File: src/rtl/irq_request_latch_pkg.sv
// Shared widths and FSM encodings for the interrupt request capture stage.
package irq_request_latch_pkg;

    localparam int unsigned IRQ_NCH = 4;
    localparam int unsigned IRQ_IDW = 2;
    localparam int unsigned CNT_W   = 4;

    typedef enum logic [1:0] {
        ST_IDLE    = 2'd0,
        ST_ACTIVE  = 2'd1,
        ST_HOLDOFF = 2'd2
    } irq_state_e;

endpackage

File: src/rtl/irq_request_latch_sync_edge_det.sv
// One-channel synchroniser plus rising-edge detector; emits a registered one-cycle pulse.
module irq_request_latch_sync_edge_det #(
    parameter int unsigned SYNC_STAGES = 2
) (
    input  logic clk,
    input  logic rst_n,
    input  logic req_i,
    output logic edge_o
);

    logic [SYNC_STAGES-1:0] sync_q;
    logic                   s_d_q;
    logic                   edge_q;
    logic                   s_c;

    assign s_c = sync_q[SYNC_STAGES-1];

    // Pulse is registered so pending updates SYNC_STAGES+1 edges after first sample.
    always_ff @(posedge clk or negedge rst_n) begin
        if (!rst_n) begin
            sync_q <= '0;
            s_d_q  <= 1'b0;
            edge_q <= 1'b0;
        end else begin
            sync_q <= {sync_q[SYNC_STAGES-2:0], req_i};
            s_d_q  <= s_c;
            edge_q <= s_c & ~s_d_q;
        end
    end

    assign edge_o = edge_q;

endmodule

File: src/rtl/irq_request_latch.sv
// Sticky request capture with masked pending vector and holdoff-gated irq line.
// Optional per-channel overflow flags built when IRQ_OVERFLOW_EN is defined.
module irq_request_latch
    import irq_request_latch_pkg::*;
#(
    parameter int unsigned SYNC_STAGES = 2,
    parameter int unsigned HOLDOFF_CYC = 4
) (
    input  logic               clk,
    input  logic               rst_n,
    input  logic [IRQ_NCH-1:0] req_i,
    input  logic [IRQ_NCH-1:0] mask_i,
    input  logic               ack_i,
    input  logic [IRQ_IDW-1:0] ack_id_i,
    output logic [IRQ_NCH-1:0] pend_o,
    output logic               irq_o,
    output logic [IRQ_NCH-1:0] ovf_o
);

    localparam logic [CNT_W-1:0] HOLD_LOAD =
        (HOLDOFF_CYC == 0) ? '0 : CNT_W'(HOLDOFF_CYC - 1);

    logic [IRQ_NCH-1:0] edge_c;
    logic [IRQ_NCH-1:0] ack_dec_c;
    logic [IRQ_NCH-1:0] pend_d, pend_q;
    irq_state_e         state_d, state_q;
    logic [CNT_W-1:0]   cnt_d, cnt_q;
    logic               irq_q;

    for (genvar n = 0; n < IRQ_NCH; n++) begin : g_ch
        irq_request_latch_sync_edge_det #(
            .SYNC_STAGES(SYNC_STAGES)
        ) u_sed (
            .clk    (clk),
            .rst_n  (rst_n),
            .req_i  (req_i[n]),
            .edge_o (edge_c[n])
        );
    end

    always_comb begin
        ack_dec_c = '0;
        if (ack_i) ack_dec_c[ack_id_i] = 1'b1;
    end

    // A new edge wins over a same-cycle acknowledge of that channel.
    assign pend_d = edge_c | (pend_q & ~ack_dec_c);
    assign pend_o = pend_q & ~mask_i;

    always_comb begin
        state_d = state_q;
        cnt_d   = cnt_q;
        unique case (state_q)
            ST_IDLE: begin
                if (|pend_o) state_d = ST_ACTIVE;
            end
            ST_ACTIVE: begin
                if (ack_i) begin
                    if (HOLDOFF_CYC == 0) begin
                        state_d = ST_IDLE;
                    end else begin
                        state_d = ST_HOLDOFF;
                        cnt_d   = HOLD_LOAD;
                    end
                end else if (pend_o == '0) begin
                    state_d = ST_IDLE;
                end
            end
            ST_HOLDOFF: begin
                if (cnt_q == '0) state_d = ST_IDLE;
                else             cnt_d   = cnt_q - CNT_W'(1);
            end
            default: state_d = ST_IDLE;
        endcase
    end

    always_ff @(posedge clk or negedge rst_n) begin
        if (!rst_n) begin
            pend_q  <= '0;
            state_q <= ST_IDLE;
            cnt_q   <= '0;
            irq_q   <= 1'b0;
        end else begin
            pend_q  <= pend_d;
            state_q <= state_d;
            cnt_q   <= cnt_d;
            irq_q   <= (state_d == ST_ACTIVE);
        end
    end

    assign irq_o = irq_q;

`ifdef IRQ_OVERFLOW_EN
    logic [IRQ_NCH-1:0] ovf_d, ovf_q;

    // Overflow uses the raw pending bits; the mask does not hide a lost edge.
    assign ovf_d = (edge_c & pend_q) | (ovf_q & ~ack_dec_c);

    always_ff @(posedge clk or negedge rst_n) begin
        if (!rst_n) ovf_q <= '0;
        else        ovf_q <= ovf_d;
    end

    assign ovf_o = ovf_q;
`else
    assign ovf_o = '0;
`endif

endmodule

File: config.mk
export PLATFORM = asap7
export DESIGN_NAME = irq_request_latch
export DESIGN_NICKNAME = d
export VERILOG_FILES = /design/src/rtl/irq_request_latch_pkg.sv /design/src/rtl/irq_request_latch_sync_edge_det.sv /design/src/rtl/irq_request_latch.sv
export SDC_FILE = /design/constraint.sdc
export NUM_CORES = 1
export LEC_CHECK = 0
export BUFFER_PORTS_ARGS = -buffer_cell BUFx3_ASAP7_75t_R
export CAP_MARGIN = 15
export CORE_MARGIN = 1
export CORE_UTILIZATION = 49
export CORNER = BC
export DETAILED_ROUTE_END_ITERATION = 6
export PLACE_DENSITY = 0.84
export RECOVER_POWER = 25
export SKIP_CTS_REPAIR_TIMING = 1
export SYNTH_ARGS = -nofsm -noshare
export SYNTH_HDL_FRONTEND = slang
export SYNTH_SLANG_ARGS = --single-unit
export TNS_END_PERCENT = 50
File: constraint.sdc
# times in ps, capacitances in fF
create_clock -name clk -period 113 [get_ports clk]
set_input_delay 22.6 -clock clk [delete_from_list [all_inputs] [get_ports clk]]
set_output_delay 22.6 -clock clk [all_outputs]
set_load 0.5 [all_outputs]
# ---- Word-level counts from Yosys, hierarchy flattened
# Index checks and enable logic that the tools add are counted.
dict set report totals {
  reg_bits 27
  inputBits 13
  elab_cells 55
}
dict set report classes {
  addsub 1
  n_lt_le_gt_ge 2
  eq_ne 5
  mux 11
  bitwise 13
  reduce_logical 7
}
# cell n
set ops {}
lappend ops {{$mux 4} 3}
lappend ops {{$and 4x4->4} 2}
lappend ops {{$logic_not 4->1} 2}
lappend ops {{$mux 2} 4}
lappend ops {{$not 4->4} 2}
lappend ops {{$pmux 4 s2} 1}
lappend ops {{$pmux 2 s3} 1}
lappend ops {{$and 1x1->1} 4}
lappend ops {{$eq 2x1->1 const B} 2}
lappend ops {{$ne 2x2->1 const B} 2}
lappend ops {{$not 1->1} 4}
lappend ops {{$or 4x4->4} 1}
lappend ops {{$reduce_or 4->1} 1}
lappend ops {{$sub 4x1->4 const B} 1}
lappend ops {{$lt 2x3->1 const B} 1}
lappend ops {{$reduce_and 3->1} 1}
lappend ops {{$demux 1 s2} 1}
lappend ops {{$eq 2x2->1 const B} 1}
lappend ops {{$ge 2x1->1 const B} 1}
lappend ops {{$logic_not 2->1} 1}
lappend ops {{$reduce_bool 2->1} 1}
lappend ops {{$logic_and 1x1->1} 1}
lappend ops {{$mux 1} 1}

# ---- Longest topological paths before layout
# Gate-level depths: netlist of the first run.
dict set report depth {
  depth_word 8
  ltp_mapped 4
}

# ---- By module
# A second synthesis of the first run with hierarchy kept.
dict set report hier_totals {
  hier_cells 94
  hier_area_um2 15.382
}
# mod instances cells_per_inst area_each_um2 seq_area_each_um2
set by_module_without_submodules {}
lappend by_module_without_submodules {irq_request_latch 1 58 7.917 3.791}
lappend by_module_without_submodules {irq_request_latch_sync_edge_det 4 9 1.866 1.516}

# ---- Worst setup path after synthesis of the first run
# OpenSTA, ideal clock, no wires.
dict set report synth_path {
  kind {flip-flop to flip-flop}
  startpoint {register cnt_q[0]}
  endpoint {register cnt_q[1]}
  setup_ps 15.3
  arrival_ps 113.2
  required_time_ps 97.7
  path_slack_ps -15.5
  stages_incl_launch_ff 4
  n_path_buf 0
  period_less_slack_ps 128.5
  cell_sequence {DFFASRHQNx1 -> AND4x1 -> OR4x1 -> NAND3x1}
}
dict set report synth_between {
  elab_chain_len 3
  elab_cells_between_ends 6
}
# item line
set synth_rtl {}
lappend synth_rtl {{start: declaration} irq_request_latch.sv:27} ;# logic [CNT_W-1:0] cnt_d, cnt_q;
lappend synth_rtl {{start signal: assignment} irq_request_latch.sv:86} ;# cnt_q <= cnt_d;
lappend synth_rtl {{$sub 4x1->4 / $logic_not 4->1 (equally long branches)} {irq_request_latch.sv:71, irq_request_latch.sv:70}}
lappend synth_rtl {{$mux 4 / $ne 2x2->1 (equally long branches)} n/a}
lappend synth_rtl {{$pmux 4 s2 / $reduce_and 3->1 (equally long branches)} n/a}
# Several ways; a longest one is shown, not always the timed one. The select of a mux whose other input is x is not followed.
# A chain may end at the register's enable or synchronous reset.

==> results.toml, run 1 <==
[outcome]
run_status = "finished with violations"
violations = "negative setup slack"

[logic_synthesis]
postSynth.asyncResetShare = 1.00
ys_top_cells_by_area = "DFFASRHQNx1, INVx1, OAI21x1"
yosysWarnings = 1
yosysMostFrequentCell = "DFFASRHQNx1"
syn_area_um2 = 14.9
synth_area_leader_cell = "DFFASRHQNx1"
syn_inst = 86
synth_top_flop_cell = "DFFASRHQNx1"
synthTopCellsByCount = "DFFASRHQNx1, INVx1, AND2x2, AND3x1, OAI21x1"
avgSynthCellArea_um2 = 0.173
yosysSeqAreaShare = 0.663
synth_cell_types = 22
ys_seq_elements = 26
netlist.area_leader.share = 0.663

[clock_tree]
clock-sinks = 26
clk_latency_ps = 37
cts_buffers = 3
clk_pin_slew_worst_paths_ps = 31
ctsLongestPathBuffers = 2
htreeDepth = 1
clockRootBuffer = "BUFx2"
tritoncts = "done"

[place]
hpwl_um = 180
dpl_worst_slack_ps = -14.9
place_congestion = 0.536
place_area_um2 = 19.2
port_buffers = 17

[cells_and_area]
nets = 168
utilization = 0.701
area_growth_pct = 38.8
antennaDiodeCount = 0
fin_area_um2 = 20.6
drive_above_1_share = 0.357
fillers = 159

[setup_path]
required_ps = 90
crit_path_start_kind = "flop"
crit_type = "flop to primary output"
setup.worst_path.end_class = "primary output"
reg2regPathDepth = 5
crit_fanout = 3
crit_arrival_ps = 130

[hold_path]
hold_path.class = "input port to flop"
hold_depth = 3

[die]
die_x_um = 7.51
rows = 20
initial_core_util = 0.505
ios = 22
die-area_um2 = 56.4
die_height_um = 7.51
core_um2 = 29.5

[route]
num_vias = 958
via_per_inst = 4.94
firstDrtPassIters = 2
drc = 0
drt_iter0_markers = 26
routedWlPerCell_um = 1.24
drt-total-wl_um = 240
ant_nets = 0

[timing]
timing.final.crit_share = 1.35
skew_ps = 3.07
timing.slew.headroom = 0.828
finalSetupTns_ps = -228
finalHoldViolCount = 0
period_minus_slack_ps = 152
rsz0062_at_grt = "true"
max_slew.worst_pin.slew_ps = 54.9
max_freq_mhz = 6570
setup_viol = 11
finalWorstSetupSlack_ps = -39.1
slew_violations = 0

[power_and_ir_drop]
max-vdd-ir-drop_mv = 17.5
pwr-share-clk = 0.173
power_switching_w = 0.000287
switching_share = 0.340
pwr-share-comb = 0.380
p_per_area_nw_per_um2 = 40800
internal_power_w = 0.000556
total_power_w = 0.000843
p_seq_frac = 0.447
leakagePower_nw = 8.91

[global_route]
grt_first_pass_wirelength_um = 383
grt_pass1_vias = 898
grt_usage = 0.0514
grt_start_max_net_pins = 27
grt_overflow = 0

[flow_run]
drv_cap = 0
==> state kept, by name, indices dropped and copies added, names as in the netlist <==
name,cells
cnt_q,4
g_ch.u_sed.edge_o,4
g_ch.u_sed.s_d_q,4
g_ch.u_sed.sync_q,8
pend_q,4
state_q,2
==> metal layers <==
layer | global-route usage | up-vias | wire [µm]
M2 | 0.114 | 525 | 87
M5 | 0.0163 | 0 | 5
M1 | - | 374 | -
M6 | 0 | 0 | 0
M4 | 0.0174 | 9 | 19
M7 | 0 | - | 0
M3 | 0.104 | 50 | 128
==> final timing paths <==
check	startpoint	end	slack [ps]
setup / recovery	state_q[0]	irq_o	-39
hold / removal	req_i[1]	g_ch[1].u_sed.sync_q[0]	4
min in group asynchronous	rst_n	g_ch[3].u_sed.s_d_q	14
setup reg to reg	state_q[0]	cnt_q[2]	-29
max in group asynchronous	rst_n	pend_q[1]	48
hold reg to reg	g_ch[3].u_sed.sync_q[0]	g_ch[3].u_sed.sync_q[1]	31
==> placed cells by master (no fill, tap or decap) <==
cell type	netlist	layout
AND4x1	1	1
INVx8	1	1
AO32x1	1	1
TIELOx1	1	4
OA21x2	1	1
INVx3	0	1
DFFASRHQNx1	26	26
NAND2x1	2	2
AND2x2	6	6
OAI21x1	5	5
TIEHIx1	1	26
OA211x2	2	2
BUFx6f	1	3
NAND3x1	1	1
AND3x1	5	5
NOR2x1	4	4
OAI22x1	1	1
INVx1	16	16
OR3x1	1	1
OR4x1	3	3
BUFx2	4	19
AO221x1	1	1
BUFx3	0	22
AO21x1	2	2
==> area by class of cell <==
type / instances / area, µm² / area share
multi-input cells: 36 / 3.65 / 0.177
flip-flops and latches: 26 / 9.86 / 0.477
tie cells: 30 / 1.31 / 0.0636
repair buffers: 41 / 3.53 / 0.171
inverters: 17 / 0.846 / 0.0410
clock inverters: 1 / 0.0729 / 0.00353
clock buffers: 3 / 0.219 / 0.0106
well taps: 40 / 1.17 / 0.0565
==> worst max-delay path, cell delays in order, from the launching register on <==
cell and delay (ps):
DFFASRHQNx1 47, BUFx6f 18, INVx8 5, BUFx6f 11, BUFx6f 10
==> metrics by stage <==
step / instances / hold WS [ps]
detailed placement: 176 / 22.9
floorplan: 114 / 5.70
finish: 194 / 4.46
global placement: 176 / 22.8
CTS: 180 / -19.8
global route: 194 / 3.19
==> power by group through the flow <==
stage	Combinational, W	Sequential (W)	Clock (W)
after floorplan	0.000183	0.000385	0
after CTS	0.000273	0.000376	0.000148
after global routing	0.000332	0.000379	0.000154
after global placement	0.000267	0.000383	0
after detailed placement	0.000272	0.000385	0
final	0.000321	0.000377	0.000146
==> kinds of logic (layout without fill, tap and decap cells) <==
| family | Yosys count | count (layout) | share of synthesized area |
|---|---|---|---|
| other | 2 | 30 | 0.00588 |
| and+or+nand+nor | 23 | 23 | 0.144 |
| buffers and inverters | 22 | 62 | 0.0863 |
| AOI/OAI and AO/OA | 13 | 13 | 0.101 |
| DFF | 26 | 26 | 0.663 |
No activity file was read; power rests on OpenSTA's default activity.
==> run 2, diff against run 1 <==
- ABC_AREA: not set -> 1
==> run 2 against run 1 <==
Effect of this change:
- the run still ends with negative setup slack unresolved
- die area rose by 2.9%
- clock power increased by 19%
- critical endpoint unchanged
- highest routed layer unchanged
- worst hold slack worse by 3.7 ps
- sequential power hardly changed
- fmax grew 1.9%
- sequential cell count did not move
- global-route usage down 0.24 points
- register-to-register slack better by 6 ps
==> results.toml, run 2 <==
[outcome]
run_status = "finished with violations"
violations = "negative setup slack"

[clock_tree]
cts_buffers = 3
ctsLongestPathBuffers = 2
htreeDepth = 1
clock-sinks = 26
clk_pin_slew_worst_paths_ps = 30
tritoncts = "done"
clk_latency_ps = 36
clockRootBuffer = "BUFx2"

[die]
die-area_um2 = 58.0
die_x_um = 7.62
core_um2 = 30.0
die_height_um = 7.62
initial_core_util = 0.515
ios = 22
rows = 20

[power_and_ir_drop]
internal_power_w = 0.000591
max-vdd-ir-drop_mv = 22.7
leakagePower_nw = 10.2
switching_share = 0.347
power_switching_w = 0.000315
total_power_w = 0.000906
pwr-share-comb = 0.395
pwr-share-clk = 0.192
p_seq_frac = 0.413
p_per_area_nw_per_um2 = 41000

[place]
place_congestion = 0.487
place_inst = 181
port_buffers = 17
place_area_um2 = 20.0
hpwl_um = 179
dpl_worst_slack_ps = -16.6

[logic_synthesis]
synth_top_flop_cell = "DFFASRHQNx1"
synth_cell_types = 18
ys_top_cells_by_area = "DFFASRHQNx1, OAI21x1, NOR2x1"
avgSynthCellArea_um2 = 0.172
yosysSeqAreaShare = 0.638
yosysMostFrequentCell = "DFFASRHQNx1"
syn_area_um2 = 15.5
synth_area_leader_cell = "DFFASRHQNx1"
synthTopCellsByCount = "DFFASRHQNx1, INVx1, NOR2x1, OAI21x1, AND3x1"
netlist.area_leader.share = 0.638
ys_seq_elements = 26
syn_inst = 90
yosysWarnings = 1
postSynth.asyncResetShare = 1.00

[setup_path]
crit_type = "flop to primary output"
r2r_slack_ps = -23
setup.worst_path.end_class = "primary output"
crit_path_start_kind = "flop"
crit_arrival_ps = 127
required_ps = 90
crit_fanout = 3

[timing]
period_minus_slack_ps = 149
timing.slew.headroom = 0.859
finalSetupTns_ps = -224
slew_violations = 0
finalWorstSetupSlack_ps = -36.3
rsz0062_at_grt = "true"
timing.final.crit_share = 1.32
setup_viol = 10
max_freq_mhz = 6700
skew_ps = 3.00
max_slew.worst_pin.slew_ps = 45.1
finalHoldViolCount = 0

[cells_and_area]
largest_reg_flops = 8
final_common_cell = "BUFx3"
fin_area_um2 = 22.1
fin_cells = 204
nets = 178
drive_above_1_share = 0.372
final_cell_mix = "BUFx3, DFFASRHQNx1, TIEHIx1, BUFx2, INVx1"
area_growth_pct = 43.0
antennaDiodeCount = 0
top_register = "g_ch.u_sed.sync_q"

[route]
ant_nets = 0
routedWlPerCell_um = 1.12
wl_m4_um = 27
num_vias = 982
drt_iter0_markers = 17
via_per_inst = 4.81
m2_length_um = 86
firstDrtPassIters = 2
drt-total-wl_um = 229
wl_m3_um = 111
drc = 0

[hold_path]
hold_path.class = "input port to flop"

[global_route]
grt_first_pass_wirelength_um = 373
grt_overflow = 0
grt_pass1_vias = 888
grt_usage = 0.0491
grt_start_max_net_pins = 27

[flow_run]
drv_cap = 0
run 2: layer usage:
metal | global-route usage | share of wire | vias up
M1 | - | - | 387
M2 | 0.112 | 0.38 | 545
M3 | 0.0949 | 0.48 | 44
M4 | 0.0184 | 0.12 | 6
M5 | 0.0173 | 0.017 | 0
M6 | 0 | 0 | 0
M7 | 0 | 0 | -
run 2: path summary, 6_finish.rpt:
check | cells after the start | end | start
worst min-delay path | 2 | state_q[0] | ack_i
min in group asynchronous | 3 | cnt_q[0] | rst_n
max in group asynchronous | 4 | g_ch[2].u_sed.edge_o | rst_n
worst min register to register | 1 | g_ch[1].u_sed.sync_q[1] | g_ch[1].u_sed.sync_q[0]
worst max-delay path | 3 | irq_o | state_q[0]
worst max register to register | 6 | cnt_q[3] | state_q[0]
run 2: stage by stage:
step                      hold WS [ps]   util
final                            0.718  0.736
after global routing              1.85  0.736
after floorplan                   5.70      -
after detailed placement          22.8  0.665
after global placement            22.8  0.665
after CTS                        -19.7  0.678
run 2: kinds of logic after synthesis:
| family | after synthesis | synth area share |
|---|---|---|
| buffers and inverters | 20 | 0.0689 |
| other | 2 | 0.00566 |
| and+or+nand+nor | 30 | 0.192 |
| DFF | 26 | 0.638 |
| AOI/OAI and AO/OA | 12 | 0.0962 |
run 2: cell type report:
cell class	instances	area (µm²)
inverters	16	0.773
repair buffers	46	4.02
flip-flops and latches	26	9.86
multi-input cells	42	4.58
fillers	153	7.93
clock buffers	4	0.394
well taps	40	1.17
tie cells	30	1.31
run 2: power groups by stage:
stage	logic [W]	registers, W	clock network, W
floorplan	0.000180	0.000385	0
global placement	0.000296	0.000381	0
detailed placement	0.000301	0.000382	0
CTS	0.000302	0.000373	0.000178
global route	0.000373	0.000377	0.000186
finish	0.000358	0.000374	0.000174
run 2: critical path, stage by stage (launching register included):
cell and delay [ps]:
DFFASRHQNx1 54, INVx4 12, BUFx6f 14, BUFx6f 10
==> run 3, diff against run 2 <==
- SKIP_CTS_REPAIR_TIMING: 1 -> not set
- SLEW_MARGIN: not set -> 20
==> run 3 against run 2 <==
Effect of this change:
- the run still ends with negative setup slack unresolved
- via count rose by 2.3%
- non-clock buffer count rose by 4
- fmax rose by 2.4%
- design area rose by 0.86%
- total power rose by 0.78%
- sequential power barely moved
- first-iteration DRC count fell by 29%
- critical path depth did not move
==> results.toml, run 3 (same netlist as run 2, synthesis figures left out) <==
[clock_tree]
clk_latency_ps = 36
cts_buffers = 3
ctsLongestPathBuffers = 2
htreeDepth = 1
clockRootBuffer = "BUFx2"
tritoncts = "done"
clock-sinks = 26
clk_pin_slew_worst_paths_ps = 30

[setup_path]
crit_fanout = 2
crit_type = "flop to primary output"
setup.worst_path.end_class = "primary output"
crit_path_start_kind = "flop"
required_ps = 90
crit_arrival_ps = 123

[route]
drt-total-wl_um = 245
ant_nets = 0
num_vias = 1005
routedWlPerCell_um = 1.18
firstDrtPassIters = 2
via_per_inst = 4.83
drc = 0
drt_iter0_markers = 12

[die]
core_um2 = 30.0
rows = 20
ios = 22
die_height_um = 7.62
initial_core_util = 0.515
die-area_um2 = 58.0
die_x_um = 7.62

[hold_path]
hold_path.class = "input port to flop"

[power_and_ir_drop]
max-vdd-ir-drop_mv = 22.5
leakagePower_nw = 10.3
p_per_area_nw_per_um2 = 41000

[cells_and_area]
area_growth_pct = 44.2
final_cell_mix = "BUFx3, DFFASRHQNx1, TIEHIx1, BUFx2, INVx1"
utilization = 0.742
antennaDiodeCount = 0
drive_above_1_share = 0.381
top_register = "g_ch.u_sed.sync_q"
nets = 182
final_common_cell = "BUFx3"
largest_reg_flops = 8

[timing]
setup_viol = 10
max_slew.worst_pin.slew_ps = 55.6
max_freq_mhz = 6860
skew_ps = 2.81
timing.final.crit_share = 1.29
slew_violations = 0
rsz0062_at_grt = "true"
timing.slew.headroom = 0.826
finalWorstSetupSlack_ps = -32.7
period_minus_slack_ps = 146
finalHoldViolCount = 0

[global_route]
grt_pass1_vias = 1023
grt_usage = 0.0580
grt_first_pass_wirelength_um = 434
grt_overflow = 0
grt_start_max_net_pins = 18

[place]
port_buffers = 17
hpwl_um = 179
dpl_worst_slack_ps = -16.6
place_congestion = 0.487

[outcome]
violations = "negative setup slack"
run_status = "finished with violations"

[flow_run]
drv_cap = 0
run 3: cell count changes in the layout (fill, tap and decap cells not counted):
cell,change
BUFx4f,+1
NAND3x1,+1
BUFx3,-1
BUFx2,+4
NAND3x2,-1
run 3: critical path, stage by stage, from the launching register on:
cell	delay, ps
DFFASRHQNx1	54
INVx4	10
BUFx6f	13
BUFx6f	10
run 3: through the flow:
| stage | TNS (ps) | instances | total power [W] | area, µm² | hold WS [ps] |
|---|---|---|---|---|---|
| 2_1_floorplan | -113 | 118 | 0.000565 | 16.7 | 5.70 |
| 3_3_place_gp | -55.0 | 181 | 0.000677 | 20.0 | 22.8 |
| 3_5_place_dp | -64.0 | 181 | 0.000683 | 20.0 | 22.8 |
| 4_1_cts | -264 | 208 | 0.000916 | 22.3 | 4.02 |
| 5_1_grt | -311 | 208 | 0.000945 | 22.3 | 2.85 |
| 6_report | -262 | 208 | 0.000914 | 22.3 | 4.84 |
run 3: report_power, final:
group | internal, W | leakage, nW | switching [W]
sequential | 0.000335 | 3.05 | 0.0000362
clock | 0.0000763 | 0.283 | 0.0000981
combinational | 0.000190 | 6.99 | 0.000178
run 3: area by class of cell:
class | count | area [µm²]
Inverter | 16 | 0.773
Timing Repair Buffer | 50 | 4.34
Fill cell | 145 | 7.74
Tie cell | 30 | 1.31
Multi-Input combinational cell | 42 | 4.45
Clock buffer | 4 | 0.394
Sequential cell | 26 | 9.86
Tap cell | 40 | 1.17
run 3: path summary, 6_finish.rpt:
check	start	end	slack (ps)	cells after the start
worst max-delay path	state_q[0]	irq_o	-33	3
worst min-delay path	req_i[0]	g_ch[0].u_sed.sync_q[0]	5	3
worst max register to register	state_q[0]	cnt_q[3]	-32	7
worst min register to register	g_ch[1].u_sed.sync_q[0]	g_ch[1].u_sed.sync_q[1]	30	1
max in group asynchronous	rst_n	g_ch[3].u_sed.s_d_q	47	5
min in group asynchronous	rst_n	g_ch[1].u_sed.edge_o	16	4
run 3: routing by layer:
metal,vias to the layer above,wire (µm),GRT usage
M3,49,126,0.122
M1,396,-,-
M2,554,85,0.124
M6,0,0,0
M7,-,0,0
M5,0,4,0.0173
M4,6,29,0.0205
run 3: timing repair:
action                     in CTS  in global routing
pin swaps                       4                  5
setup buffers                  10                  0
hold endpoints to repair       31                  0
resized for setup               2                  1
hold buffers                   13                  0
setup endpoints to repair      10                 11
